## src/rtl/mem_req_pkg.sv

```systemverilog
// Shared opcodes, state encoding and width defaults for the nRisc MEM-stage requester.
package mem_req_pkg;

  localparam int unsigned DATA_W_DEF = 8;
  localparam int unsigned ADDR_W_DEF = 8;

  localparam logic [2:0] OP_NOP   = 3'b000;
  localparam logic [2:0] OP_STORE = 3'b100;
  localparam logic [2:0] OP_LOAD  = 3'b101;

  typedef enum logic [1:0] {
    ST_IDLE    = 2'd0,
    ST_ISSUE   = 2'd1,
    ST_CAPTURE = 2'd2,
    ST_RESP    = 2'd3
  } state_t;

  function automatic logic is_mem_op(input logic [2:0] op);
    return (op == OP_STORE) || (op == OP_LOAD);
  endfunction

endpackage

```

## src/rtl/mem_req_fwd_buf.sv

```systemverilog
// One-entry last-store buffer with address match, used for store-to-load forwarding.
module mem_req_fwd_buf
  import mem_req_pkg::*;
#(
  parameter int unsigned DATA_W = DATA_W_DEF,
  parameter int unsigned ADDR_W = ADDR_W_DEF
) (
  input  logic              clock,
  input  logic              reset,
  input  logic              wr_en,
  input  logic [ADDR_W-1:0] wr_addr,
  input  logic [DATA_W-1:0] wr_data,
  input  logic [ADDR_W-1:0] lookup_addr,
  output logic              hit,
  output logic [DATA_W-1:0] hit_data
);

  logic              entry_valid;
  logic [ADDR_W-1:0] entry_addr;
  logic [DATA_W-1:0] entry_data;

  always_ff @(posedge clock) begin
    if (reset) begin
      entry_valid <= 1'b0;
      entry_addr  <= '0;
      entry_data  <= '0;
    end else if (wr_en) begin
      entry_valid <= 1'b1;
      entry_addr  <= wr_addr;
      entry_data  <= wr_data;
    end
  end

  always_comb begin
    hit      = entry_valid && (entry_addr == lookup_addr);
    hit_data = entry_data;
  end

endmodule

```

## src/rtl/mem_requester.sv

```systemverilog
// MEM-stage initiator sequencing one-edge synchronous data-memory accesses.
// Optional store-to-load forwarding is enabled by defining MEM_REQ_FWD_EN.
module mem_requester
  import mem_req_pkg::*;
#(
  parameter int unsigned ADDR_W = ADDR_W_DEF,
  parameter int unsigned DATA_W = DATA_W_DEF
) (
  input  logic              clock,
  input  logic              reset,
  input  logic              req_valid,
  output logic              req_ready,
  input  logic [2:0]        req_op,
  input  logic [DATA_W-1:0] req_data,
  input  logic [ADDR_W-1:0] req_addr,
  output logic              rsp_valid,
  input  logic              rsp_ready,
  output logic [DATA_W-1:0] rsp_data,
  output logic [2:0]        mem_instruction,
  output logic [DATA_W-1:0] mem_index_a,
  output logic [ADDR_W-1:0] mem_index_b,
  input  logic [DATA_W-1:0] mem_solution,
  output logic              busy
);

  state_t            state;
  logic              accept;
  logic              load_hit;
  logic [DATA_W-1:0] hit_data;

  assign accept = (state == ST_IDLE) && req_valid;

`ifdef MEM_REQ_FWD_EN
  logic fwd_hit;

  mem_req_fwd_buf #(
    .DATA_W (DATA_W),
    .ADDR_W (ADDR_W)
  ) u_fwd_buf (
    .clock       (clock),
    .reset       (reset),
    .wr_en       (accept && (req_op == OP_STORE)),
    .wr_addr     (req_addr),
    .wr_data     (req_data),
    .lookup_addr (req_addr),
    .hit         (fwd_hit),
    .hit_data    (hit_data)
  );

  assign load_hit = fwd_hit && (req_op == OP_LOAD);
`else
  assign load_hit = 1'b0;
  assign hit_data = '0;
`endif

  // mem_instruction doubles as the record of the in-flight op during ISSUE.
  always_ff @(posedge clock) begin
    if (reset) begin
      state           <= ST_IDLE;
      req_ready       <= 1'b1;
      busy            <= 1'b0;
      rsp_valid       <= 1'b0;
      rsp_data        <= '0;
      mem_instruction <= OP_NOP;
      mem_index_a     <= '0;
      mem_index_b     <= '0;
    end else begin
      case (state)
        ST_IDLE: begin
          if (accept) begin
            if (load_hit) begin
              state     <= ST_RESP;
              req_ready <= 1'b0;
              busy      <= 1'b1;
              rsp_valid <= 1'b1;
              rsp_data  <= hit_data;
            end else if (is_mem_op(req_op)) begin
              state           <= ST_ISSUE;
              req_ready       <= 1'b0;
              busy            <= 1'b1;
              mem_instruction <= req_op;
              mem_index_a     <= req_data;
              mem_index_b     <= req_addr;
            end
          end
        end
        ST_ISSUE: begin
          mem_instruction <= OP_NOP;
          if (mem_instruction == OP_STORE) begin
            state     <= ST_IDLE;
            req_ready <= 1'b1;
            busy      <= 1'b0;
          end else begin
            state <= ST_CAPTURE;
          end
        end
        ST_CAPTURE: begin
          state     <= ST_RESP;
          rsp_data  <= mem_solution;
          rsp_valid <= 1'b1;
        end
        ST_RESP: begin
          if (rsp_ready) begin
            state     <= ST_IDLE;
            rsp_valid <= 1'b0;
            req_ready <= 1'b1;
            busy      <= 1'b0;
          end
        end
        default: begin
          state     <= ST_IDLE;
          req_ready <= 1'b1;
          busy      <= 1'b0;
          rsp_valid <= 1'b0;
        end
      endcase
    end
  end

endmodule

```

## config.mk

```make
export PLATFORM = ihp-sg13g2
export DESIGN_NAME = mem_requester
export DESIGN_NICKNAME = d
export VERILOG_FILES = /design/src/rtl/mem_req_pkg.sv /design/src/rtl/mem_req_fwd_buf.sv /design/src/rtl/mem_requester.sv
export SDC_FILE = /design/constraint.sdc
export NUM_CORES = 1
export LEC_CHECK = 0
export BUFFER_PORTS_ARGS = -buffer_cell sg13g2_buf_4
export CORE_MARGIN = 35
export CORE_UTILIZATION = 30
export CTS_BUF_LIST = sg13g2_buf_16
export CTS_CLUSTER_SIZE = 6
export DETAILED_ROUTE_END_ITERATION = 16
export GPL_TIMING_DRIVEN = 1
export PLACE_DENSITY = 0.55
export SKIP_LAST_GASP = 1
export SYNTH_ARGS = -nofsm -noshare
export SYNTH_HDL_FRONTEND = slang
export SYNTH_SLANG_ARGS = --single-unit
```

## constraint.sdc

```tcl
create_clock -name clock -period 1 [get_ports clock]
set_input_delay 0.15 -clock clock [delete_from_list [all_inputs] [get_ports clock]]
set_output_delay 0.15 -clock clock [all_outputs]
set_load 0.02 [all_outputs]
```

# Word-level counts from Yosys, hierarchy flattened
# Index checks and enable logic that the tools add are counted.
# op_classes
div	0
n_eq_ne	10
n_reduce_logical	11
n_mux	19
multipliers	0
addsub	0
shift	0
n_bitwise	0
n_lt_le_gt_ge	0
# op_table
op	count
3-bit == test, second input constant	3
3-bit AND reduction	3
1-bit two-way mux	8
2-bit two-way mux	4
2-bit case mux with 4 select lines	1
3-bit two-way mux	2
2-bit inequality test, second input constant	3
1-bit case mux with 3 select lines	2
3-bit case mux with 2 select lines	1
5-bit AND reduction	1
2-bit == test, second input constant	2
2-bit nonzero test	2
3-bit nonzero test	1
2-bit by 1-bit == test with 1-bit output, second input constant	1
2-bit logical NOT	1
2-bit by 1-bit inequality test with 1-bit output, second input constant	1
1-bit case mux with 2 select lines	1
2-bit AND reduction	1
1-bit logical AND	1
1-bit logical OR	1
# word_totals
elab_cells	48
register_bits	32
latchBits	0
romBits	0
mem_bits_rw	0
input_bits	31
n_memories	0

# Logic depth before layout (Yosys ltp)
# Gate-level depths: netlist of the first run.
# depth
depth_word	5
ltp_mapped	6

# Least setup slack after synthesis of the first run
# Ideal clock, no wire load.
# synth_timing
path_type	reg-to-reg
startpoint	reg state[1]
endpoint	reg mem_index_a[0]
synth_period_minus_slack_ps	871
arrival_time_ps	744
slack_ps	129
t_required_ps	873
setup_time_ps	127
path_stages_with_launch	7
cell_sequence	dfrbpq_1 buf_8 nor2_2 nor2b_2 buf_8 nand2_2 a21oi_2
# synth_via
elab_chain_cells	3
# synth_lines
item	line	rtl
start: declaration	mem_requester.sv:26	state_t state;
start signal: assignment	mem_requester.sv:59	state <= ST_IDLE;
start signal: assignment	mem_requester.sv:72	state <= ST_RESP;
start signal: assignment	mem_requester.sv:78	state <= ST_ISSUE;
2-bit logical NOT *	mem_requester.sv:31, mem_requester.sv:68	
1-bit logical AND	mem_requester.sv:31	assign accept = (state == ST_IDLE) && req_valid;
3-bit AND reduction (no source line) *	n/a	
end signal: assignment	mem_requester.sv:82	mem_index_a <= req_data;
end: declaration	mem_requester.sv:20	output logic [DATA_W-1:0] mem_index_a,
# Every way passes the cells marked *; elsewhere a longest branch is shown, timed or not.
# A chain may end at the register's enable or synchronous reset.

# Final worst setup path of the first run
# layout_timing
startpoint	reg state[1]
endpoint	reg mem_index_a[5]
# Same word-level chain as after synthesis.

==> summary.md, run 1 <==
| Metric | Value |
|---|---|
| Yosys synthesis warning count | `1` |
| Power Dens Cells | `928 nW/um^2` |
| Max-slew violations | `0` |
| CTS tree | `done` |
| Hold Startpoint | `req_data[3]` |
| I/O Buffers | `60` |
| Synth Register Bits | `32` |
| Critical R2R Capture | `mem_index_a[5]` |
| Unrepaired setup endpoints after global routing | `false` |
| Clock transition at path regs | `roughly 0.02 ns` |
| Leak pwr | `296 nW` |
| Non-filler instance count after layout | `260` |
| Clock skew | `0.00134 ns` |
| Fin crit period | `just under 0.9 ns` |
| Sequential-to-total area share from yosys stat | `0.592` |
| Placed cell count | `248` |
| Vias in the first global route | `1,311` |
| Average routed wire per standard cell | `26.2 um` |
| I/O pin cnt | `61` |
| Overall Global Routing Usage | `0.0348` |
| Post-synthesis mux area share | `0` |
| Via count | `approximately 1,200` |
| Clock Tree Buf Depth | `2` |
| Post-synthesis cell type count | `22` |
| RD Place Congestion | `0.514` |
| Drt first-iter violations | `29` |
| Via-to-Cell Ratio | `about 4.7` |
| DR DRC count | `0` |
| Hold EP | `mem_index_a[3]` |
| Core outline area | `8490 sq um` |
| CP max FO | `8` |
| Initial Util | `0.312` |
| Critical path endpoint category | `flip-flop` |
| Cell taking the most area after synthesis | `dfrbpq_1` |
| HPWL after DPL | `5760 um` |
| Final nets | `293` |
| Worst R2R Path Depth | `5` |
| Achievable Freq | `between 1 and 1.5 GHz` |
| Max-Cap Viols | `0` |
| Setup CP Type | `flip-flop to flip-flop` |
| Setup Viol. Count Final | `0` |
| Die H | `164 um` |
| Xor/xnor share of the synthesized area | `0` |
| Final ANT Viol Nets | `0` |
| Final period utilization | `0.885` |
| Setup WS pre-CTS | `-0.00201 ns` |
| Final WS setup | `0.115 ns` |
| CTS Sinks | `32` |
| Die area | `approximately 27,000 sq um` |
| Hold path depth | `3` |
| Fin. Hold Viols | `0` |
| Crit path required time | `1.03 ns` |
| Post-synthesis simple-gate area fraction | `0.225` |
| Diode count | `0` |
| Area share of the largest cell type after synthesis | `0.592` |
| Crit start category | `flip-flop` |
| Slew headroom | `0.905` |
| Outcome | `finished clean` |
| Compound-gate portion of the synthesized area | `0.136` |
| Detailed Routing Iterations Pass 1 | `2` |
| Top-count cell post-synth | `nand2_1` |
| Num CTS Buffers | `9` |
| Worst-Skew Late Latency | `0.16 ns` |
| # Taps | `0` |
| Max-fanout violation count | `0` |
| Arrival time at the worst endpoint | `0.91 ns` |
| Slew at the pin with the worst max-slew slack | `around 0.24 ns` |
| Row Count | `24` |
| Largest net degree at the start of global routing | `9` |
| Setup tns final | `0 ns` |
| Largest family of logic cells by synthesized area | `simple AND/OR/NAND/NOR gates` |
| Area Growth Syn to Fin | `60.3%` |
| Hold Path Class | `primary input to flip-flop` |
| Overflow after GRT | `0` |
| Initial antenna violation count | `0` |
| Setup slack, reg-to-reg | `0.12 ns` |
| Share of layout cells above drive strength 1 | `0.381` |
| Worst Hold Slack | `0.157 ns` |
| Mapped Area | `2650 sq um` |
| Reg-to-Reg Start | `state[1]` |
| CTS HTree Levels | `3` |
| First-pass GRT wire length | `9710 um` |
| Mean area per synthesized cell | `17.9 sq um` |
| Top post-synthesis cells by count | `nand2_1 (41), dfrbpq_1 (32), a21oi_1 (19), a21oi_2 (10), nand2_2 (10)` |
| DIE WIDTH | `164 um` |
| Ys flop type | `dfrbpq_1` |
| Syn Inst Count | `around 150` |
| Routed WL | `between 6000 and 7000 um` |
| CTS root buffer | `buf_16` |
| Max VDD drop | `9080 uV` |
| Top cells by area, synth | `dfrbpq_1 (59%), nand2_1 (11%), a21oi_1 (6.5%)` |
==> metrics by stage <==
stage	utilization	instance area (sq um)	total power (W)
2_1_floorplan	-	2870	0.00202
3_3_place_gp	0.447	3800	0.00220
3_5_place_dp	0.447	3800	0.00220
4_1_cts	0.495	4200	0.00398
5_1_grt	0.500	4240	0.00407
6_report	0.500	4240	0.00394
==> worst max path at each step <==
stage                     startpoint             end  slack [ns]  cells after the start
after detailed placement   req_op[1]  mem_index_a[5]      -0.002                      6
after floorplan             state[1]  mem_index_a[0]        0.13                      6
after global placement     req_op[1]  mem_index_a[5]       0.002                      6
final                       state[1]  mem_index_a[5]        0.12                      5
after CTS                   state[1]  mem_index_a[6]        0.05                      5
after global routing        state[1]  mem_index_b[2]        0.02                      5
==> power breakdown <==
group | internal [W] | switching (W)
clock | 0.00130 | 0.000441
combinational | 0.000180 | 0.000171
sequential | 0.00182 | 0.0000232
==> layer usage <==
| metal | up-vias | GRT usage | wire, um |
|---|---|---|---|
| Metal2 | 505 | 0.0865 | 3800 |
| Metal5 | - | 0 | 0 |
| Metal4 | 0 | 0 | 18 |
| Metal3 | 4 | 0.0559 | 3000 |
| Metal1 | 704 | - | - |
==> area by class of cell <==
class                           instances  area (sq um)
Multi-Input combinational cell        103           958
Tie cell                               32           232
Fill cell                             508          4250
Inverter                                5          27.2
Timing Repair Buffer                   79          1050
Clock buffer                            9           408
Sequential cell                        32          1570
==> cell usage in the layout (no fill, tap or decap), types with 2 or more instances in the layout <==
| master | netlist | routed |
|---|---|---|
| nand2b_1 | 3 | 3 |
| dfrbpq_1 | 32 | 32 |
| buf_4 | 0 | 63 |
| o21ai_1 | 2 | 2 |
| buf_16 | 0 | 9 |
| nand2_2 | 10 | 10 |
| inv_1 | 5 | 5 |
| nor2_1 | 3 | 3 |
| nor2_2 | 2 | 2 |
| a21oi_2 | 10 | 10 |
| nand3_1 | 2 | 2 |
| nand3b_1 | 2 | 2 |
| a21oi_1 | 19 | 19 |
| tiehi | 1 | 32 |
| a21o_1 | 2 | 2 |
| nand2_1 | 41 | 41 |
| buf_1 | 3 | 13 |
| buf_2 | 2 | 2 |
| nor3_1 | 3 | 3 |
==> registers in the layout, summed over array words and instances (netlist names) <==
| signal | cells |
|---|---|
| busy | 1 |
| req_ready | 1 |
| mem_instruction | 3 |
| rsp_data | 8 |
| mem_index_b | 8 |
| rsp_valid | 1 |
| state | 2 |
| mem_index_a | 8 |
==> cells by family after synthesis <==
family,count (synthesis)
AO/OA/AOI/OAI,33
buffers and inverters,12
flip-flops,32
other,1
AND/OR/NAND/NOR,70
==> worst max-delay path, stage by stage (launching register included) <==
cell,delay (ns)
dfrbpq_1,0.18
nor2_2,0.10
nor2b_2,0.18
buf_4,0.17
nand2_2,0.06
a21oi_2,0.06
==> repair_timing <==
action / in CTS / in global routing
setup endpoints to repair: 0 / 8
resized for setup: 0 / 1
setup buffers: 0 / 3
hold buffers: 0 / 0
Note: power is estimated with default switching activity, not from simulation.
==> run 2: changes to the inputs <==
--- a/config.mk
+++ b/config.mk
@@ -6,7 +6,8 @@
 export NUM_CORES = 1
 export LEC_CHECK = 0
 export BUFFER_PORTS_ARGS = -buffer_cell sg13g2_buf_4
-export CORE_MARGIN = 35
+export CORE_ASPECT_RATIO = 0.75
+export CORE_MARGIN = 20
 export CORE_UTILIZATION = 30
 export CTS_BUF_LIST = sg13g2_buf_16
 export CTS_CLUSTER_SIZE = 6
==> run 2 against run 1 <==
Effect of this change:
- largest cell class unchanged
- die area decreased by 33%
- final cell count decreased by 1.9%
- register-to-register slack about the same
- setup slack improved by 0.0058 ns
- sequential power about the same
- flip-flop and latch count unchanged
==> summary.md, run 2 (synthesis results as in run 1) <==
| Metric | Value |
|---|---|
| CP delay by family, top | `simple AND/OR/NAND/NOR gates` |
| Largest net degree at the start of global routing | `9 (unchanged)` |
| Core outline area | `8160 sq um (-3.8%)` |
| CTS root buffer | `buf_16` |
| HPWL after DPL | `4620 um (-20%)` |
| First-pass GRT wire length | `8550 um (-12%)` |
| Clock skew | `0.00247 ns (+0.00113 ns)` |
| Critical path endpoint category | `flip-flop` |
| CP max FO | `6 (-2)` |
| DIE WIDTH | `148 um (-9.4%)` |
| Post-cts resize count | `0 (unchanged)` |
| Worst R2R Path Depth | `5 (unchanged)` |
| Overall Global Routing Usage | `0.0469 (+0.0121)` |
| I/O pin cnt | `61 (unchanged)` |
| Setup slack, reg-to-reg | `0.12 ns (about the same)` |
| Max-fanout violation count | `0 (unchanged)` |
| Initial antenna violation count | `0 (unchanged)` |
| Diode count | `0 (unchanged)` |
| Postcts setup bufs | `0 (unchanged)` |
| P_sw | `0.000632 W (-0.56%)` |
| Arrival time at the worst endpoint | `0.92 ns (about the same)` |
| Logic gate share of total power | `0.085 (-0.004)` |
| Reg-to-Reg Start | `state[1]` |
| Fin. Hold Viols | `0 (unchanged)` |
| Slew headroom | `0.925 (+0.0201)` |
| Crit path cell chain | `nor2_2, nor2b_2, buf_2, nand2_2, a21oi_2` |
| Hold Path Class | `primary input to flip-flop` |
| Clock Tree Buf Depth | `2 (unchanged)` |
| Final nets | `288 (-1.7%)` |
| Leak pwr | `277 nW (-6.4%)` |
| Die area | `18,000 sq um (-33%)` |
| Via-to-Cell Ratio | `4.66 (about the same)` |
| Critical R2R Capture | `mem_index_a[4]` |
| DR DRC count | `0 (unchanged)` |
| Switching Fraction | `0.161 (-0.000294)` |
| Detailed Routing Iterations Pass 1 | `4 (+2)` |
| Share of layout cells above drive strength 1 | `0.396 (+0.0153)` |
| Via count | `1,189 (-2.0%)` |
| Worst-Skew Late Latency | `0.16 ns (about the same)` |
| Final WS setup | `0.121 ns (+0.00583 ns)` |
| Max-Cap Viols | `0 (unchanged)` |
| Sequential power share | `0.470 (+0.002)` |
| Most frequent cells in the layout | `buf_4 (60), nand2_1 (41), dfrbpq_1 (32), tiehi (32), a21oi_1 (19)` |
| Die H | `121 um (-26%)` |
| CTS tree | `done` |
| Max VDD drop | `22,000 uV (+140%)` |
| Routed WL | `5580 um (-18%)` |
| Drt first-iter violations | `34 (+17%)` |
| Highest-delay cell along the critical path | `dfrbpq_1` |
| Clock power frac | `0.446 (+0.003)` |
| I/O Buffers | `60 (unchanged)` |
| Final period utilization | `0.879 (-0.00583)` |
| Largest regs | `mem_index_a x8, mem_index_b x8, rsp_data x8` |
| Crit start category | `flip-flop` |
| Commonest non-fill, non-tap cell in the layout | `buf_4` |
| Slew at the pin with the worst max-slew slack | `0.187 ns (-0.0503 ns)` |
| Fin crit period | `0.879 ns (-0.00583 ns)` |
| # Taps | `0 (unchanged)` |
| # hold bufs at CTS | `0 (unchanged)` |
| Setup WS pre-CTS | `0.0754 ns (+0.0774 ns)` |
| Hold Startpoint | `req_data[6]` |
| Power Internal | `0.00329 W (-0.34%)` |
| Setup Viol. Count Final | `0 (unchanged)` |
| Crit path required time | `1.04 ns (about the same)` |
| Row Count | `20 (-17%)` |
| Area Growth Syn to Fin | `57.9%` |
| Overflow after GRT | `0 (unchanged)` |
| Setup CP Type | `flip-flop to flip-flop` |
| CTS Sinks | `32 (unchanged)` |
| Max incr delay on CP | `0.19 ns (about the same)` |
| Hold path depth | `3 (unchanged)` |
| Achievable Freq | `1.14 GHz (+0.66%)` |
| Unrepaired setup endpoints after global routing | `false` |
| Hold EP | `mem_index_a[6]` |
| Power Dens Cells | `939 nW/um^2 (+1.1%)` |
| Max-slew violations | `0 (unchanged)` |
| Num CTS Buffers | `9 (unchanged)` |
| Average routed wire per standard cell | `21.9 um (-17%)` |
| Vias in the first global route | `1,344 (+2.5%)` |
| Worst Path Buf+Inv | `1 (unchanged)` |
| Clock transition at path regs | `0.02 ns (about the same)` |
| Initial Util | `0.324 (+0.0125)` |
| Setup tns final | `0 ns (unchanged)` |
| Final ANT Viol Nets | `0 (unchanged)` |
| Outcome | `finished clean` |
| CTS HTree Levels | `3 (unchanged)` |
| RD Place Congestion | `0.531 (+3.3%)` |
run 2: cell count changes in the layout (fill, tap and decap cells not counted):
cell   delta
buf_4     -3
buf_1     -7
buf_8     -1
buf_2     +6
run 2: area by class of cell:
| cell class | count | area, sq um |
|---|---|---|
| tie | 32 | 232 |
| clock buffer | 9 | 408 |
| inverter | 5 | 27.2 |
| fill | 489 | 3980 |
| timing repair buffer | 74 | 987 |
| multi-input combinational | 103 | 958 |
| sequential | 32 | 1570 |
run 2: tightest hold or removal path, delay by kind of cell:
kind	cells	cell delay (ns)
AOI/OAI and AO/OA	1	0.04
and+or+nand+nor	1	0.03
buffers and inverters	1	0.06
run 2: how the worst max path moves through the flow:
stage / to / start / slack [ns] / depth (start not counted)
global placement: mem_index_a[1] / req_op[1] / 0.07 / 6
global route: mem_instruction[0] / state[1] / 0.05 / 5
detailed placement: mem_index_a[6] / req_op[1] / 0.08 / 6
floorplan: mem_index_a[0] / state[1] / 0.13 / 6
finish: mem_index_a[4] / state[1] / 0.12 / 5
CTS: mem_instruction[0] / state[1] / 0.11 / 5
run 2: power by group through the flow:
stage	logic, W	clock network (W)	registers, W
floorplan	0.000134	0	0.00189
CTS	0.000340	0.00178	0.00184
finish	0.000333	0.00175	0.00184
global placement	0.000339	0	0.00186
global route	0.000365	0.00182	0.00185
detailed placement	0.000339	0	0.00186
run 2: layer usage:
| metal | global-route usage | wire [um] | vias up |
|---|---|---|---|
| Metal1 | - | - | 694 |
| Metal2 | 0.112 | 2850 | 495 |
| Metal3 | 0.0798 | 2730 | 0 |
| Metal4 | 0 | 0 | 0 |
| Metal5 | 0 | 0 | - |
run 2: per-stage QoR:
| step | area [sq um] | util | hold WS [ns] | instances | power, W |
|---|---|---|---|---|---|
| 2_1_floorplan | 2870 | - | 0.249 | 179 | 0.00202 |
| 3_3_place_gp | 3770 | 0.462 | 0.287 | 246 | 0.00219 |
| 3_5_place_dp | 3770 | 0.462 | 0.285 | 246 | 0.00220 |
| 4_1_cts | 4180 | 0.512 | 0.135 | 255 | 0.00396 |
| 5_1_grt | 4180 | 0.512 | 0.133 | 255 | 0.00404 |
| 6_report | 4180 | 0.512 | 0.150 | 255 | 0.00393 |
==> run 3: changes to the inputs <==
--- a/config.mk
+++ b/config.mk
@@ -5,6 +5,7 @@
 export SDC_FILE = /design/constraint.sdc
 export NUM_CORES = 1
 export LEC_CHECK = 0
+export ABC_CLOCK_PERIOD_IN_PS = 1000
 export BUFFER_PORTS_ARGS = -buffer_cell sg13g2_buf_4
 export CORE_ASPECT_RATIO = 0.75
 export CORE_MARGIN = 20
@@ -13,7 +14,7 @@
 export CTS_CLUSTER_SIZE = 6
 export DETAILED_ROUTE_END_ITERATION = 16
 export GPL_TIMING_DRIVEN = 1
-export PLACE_DENSITY = 0.55
+export PLACE_DENSITY_LB_ADDON = 0.15
 export SKIP_LAST_GASP = 1
 export SYNTH_ARGS = -nofsm -noshare
 export SYNTH_HDL_FRONTEND = slang
==> run 3 against run 2 <==
Effect of this change:
- largest power group unchanged
- worst hold slack worse by 0.00097 ns
- core utilization up 0.18 points
- sequential power is essentially flat
==> summary.md, run 3 (synthesis results as in run 1) <==
| Metric | Value |
|---|---|
| Outcome | `finished clean` |
| CP max FO | `8 (+2)` |
| Unrepaired setup endpoints after global routing | `false` |
| Hold Path Class | `primary input to flip-flop` |
| Final nets | `287 (-0.35%)` |
| Area Growth Syn to Fin | `58.5%` |
| Postcts setup bufs | `0 (unchanged)` |
| Clock transition at path regs | `0.02 ns (about the same)` |
| Setup tns final | `0 ns (unchanged)` |
| Max-Cap Viols | `0 (unchanged)` |
| Final ANT Viol Nets | `0 (unchanged)` |
| Initial antenna violation count | `0 (unchanged)` |
| Routed WL | `5310 um (-4.8%)` |
| DIE WIDTH | `148 um (unchanged)` |
| Max VDD drop | `12,700 uV (-42%)` |
| Overall Global Routing Usage | `0.0447 (-0.00221)` |
| # hold bufs at CTS | `0 (unchanged)` |
| Share of layout cells above drive strength 1 | `0.382 (-0.0142)` |
| Detailed Routing Iterations Pass 1 | `3 (-1)` |
| Via count | `1,179 (-0.84%)` |
| Max incr delay on CP | `0.21 ns (+0.02 ns)` |
| Reg-to-Reg Start | `state[1]` |
| HPWL after DPL | `4510 um (-2.2%)` |
| Core outline area | `8160 sq um (unchanged)` |
| Overflow after GRT | `0 (unchanged)` |
| Vias in the first global route | `1,372 (+2.1%)` |
| Crit path required time | `1.03 ns (about the same)` |
| Via-to-Cell Ratio | `4.64 (-0.45%)` |
| Achievable Freq | `1.13 GHz (-0.58%)` |
| Final WS setup | `0.116 ns (-0.00511 ns)` |
| Die H | `121 um (unchanged)` |
| Fin. Hold Viols | `0 (unchanged)` |
| CTS root buffer | `buf_16` |
| Worst-Skew Late Latency | `0.16 ns (about the same)` |
| Max-fanout violation count | `0 (unchanged)` |
| CP Depth | `5 (unchanged)` |
| I/O Buffers | `60 (unchanged)` |
| # Taps | `0 (unchanged)` |
| Highest-delay cell along the critical path | `dfrbpq_1` |
| I/O pin cnt | `61 (unchanged)` |
| Worst R2R Path Depth | `5 (unchanged)` |
| First-pass GRT wire length | `8600 um (+0.68%)` |
| Setup WS pre-CTS | `0.0307 ns (-0.0447 ns)` |
| Final period utilization | `0.884 (+0.00511)` |
| Initial Util | `0.324 (unchanged)` |
| Largest regs | `mem_index_a x8, mem_index_b x8, rsp_data x8` |
| Most frequent cells in the layout | `buf_4 (60), nand2_1 (41), dfrbpq_1 (32), tiehi (32), a21oi_1 (19)` |
| Clock Tree Buf Depth | `2 (unchanged)` |
| Setup CP Type | `flip-flop to flip-flop` |
| CTS tree | `done` |
| Leak pwr | `278 nW (+0.28%)` |
| Setup slack, reg-to-reg | `0.12 ns (about the same)` |
| Filler cells | `484 (-1.0%)` |
| Critical Path Start | `state[1]` |
| Die area | `18,000 sq um (unchanged)` |
| Power Dens Cells | `934 nW/um^2 (-0.56%)` |
| Fin crit period | `0.884 ns (+0.00511 ns)` |
| Diode count | `0 (unchanged)` |
| Num CTS Buffers | `9 (unchanged)` |
| RD Place Congestion | `0.537 (+1.1%)` |
| Worst setup endpoint | `mem_index_b[1]` |
| Crit start category | `flip-flop` |
| Final Total Pwr | `0.00392 W (-0.22%)` |
| Setup Viol. Count Final | `0 (unchanged)` |
| Multi-input gate area | `958 sq um (unchanged)` |
| Slew at the pin with the worst max-slew slack | `0.186 ns (-0.00109 ns)` |
| Max-slew violations | `0 (unchanged)` |
| CP delay by family, top | `simple AND/OR/NAND/NOR gates` |
| DR DRC count | `0 (unchanged)` |
| Row Count | `20 (unchanged)` |
| CTS Sinks | `32 (unchanged)` |
| Arrival time at the worst endpoint | `0.91 ns (about the same)` |
| Critical R2R Capture | `mem_index_b[1]` |
| Register area | `1570 sq um (unchanged)` |
| Largest net degree at the start of global routing | `9 (unchanged)` |
| Post-cts resize count | `0 (unchanged)` |
| Worst Path Buf+Inv | `1 (unchanged)` |
| Crit path cell chain | `nor2_2, nor2b_2, buf_8, nand2_1, a21oi_1` |
| CTS HTree Levels | `3 (unchanged)` |
| Drt first-iter violations | `52 (+53%)` |
| Critical path endpoint category | `flip-flop` |
| Slew headroom | `0.926 (about the same)` |
| Commonest non-fill, non-tap cell in the layout | `buf_4` |
| Average routed wire per standard cell | `20.9 um (-4.4%)` |
| Clock skew | `0.00200 ns (-0.000475 ns)` |
## run 3: worst min path at each step
stage	from	end	slack, ns	depth (start not counted)
global placement	mem_instruction[1]	mem_instruction[1]	0.28	2
detailed placement	busy	busy	0.29	2
global route	req_addr[4]	mem_index_b[4]	0.15	3
CTS	req_addr[5]	mem_index_b[5]	0.15	3
floorplan	req_data[0]	mem_index_a[0]	0.25	2
finish	reset	rsp_valid	0.15	2
## run 3: final cells by class
cell class,instances,area share
Timing Repair Buffer,73,0.239
Tie cell,32,0.0554
Clock buffer,9,0.0973
Inverter,5,0.00649
Multi-Input combinational cell,103,0.228
Sequential cell,32,0.374
## run 3: per-stage QoR
stage          area (sq um)  utilization  hold slack [ns]  instances
3_3_place_gp           3790        0.464            0.280        245
5_1_grt                4190        0.514            0.148        254
3_5_place_dp           3790        0.464            0.290        245
6_report               4190        0.514            0.149        254
4_1_cts                4190        0.514            0.146        254
2_1_floorplan          2870            -            0.249        179
## run 3: per-layer routing
layer	global-route usage	wire length [um]
Metal5	0	0
Metal4	0	7
Metal3	0.0747	2570
Metal2	0.109	2740
## run 3: where the power goes
group / internal, W / switching [W]
Combinational: 0.000172 / 0.000160
Sequential: 0.00182 / 0.0000243
Clock: 0.00130 / 0.000436
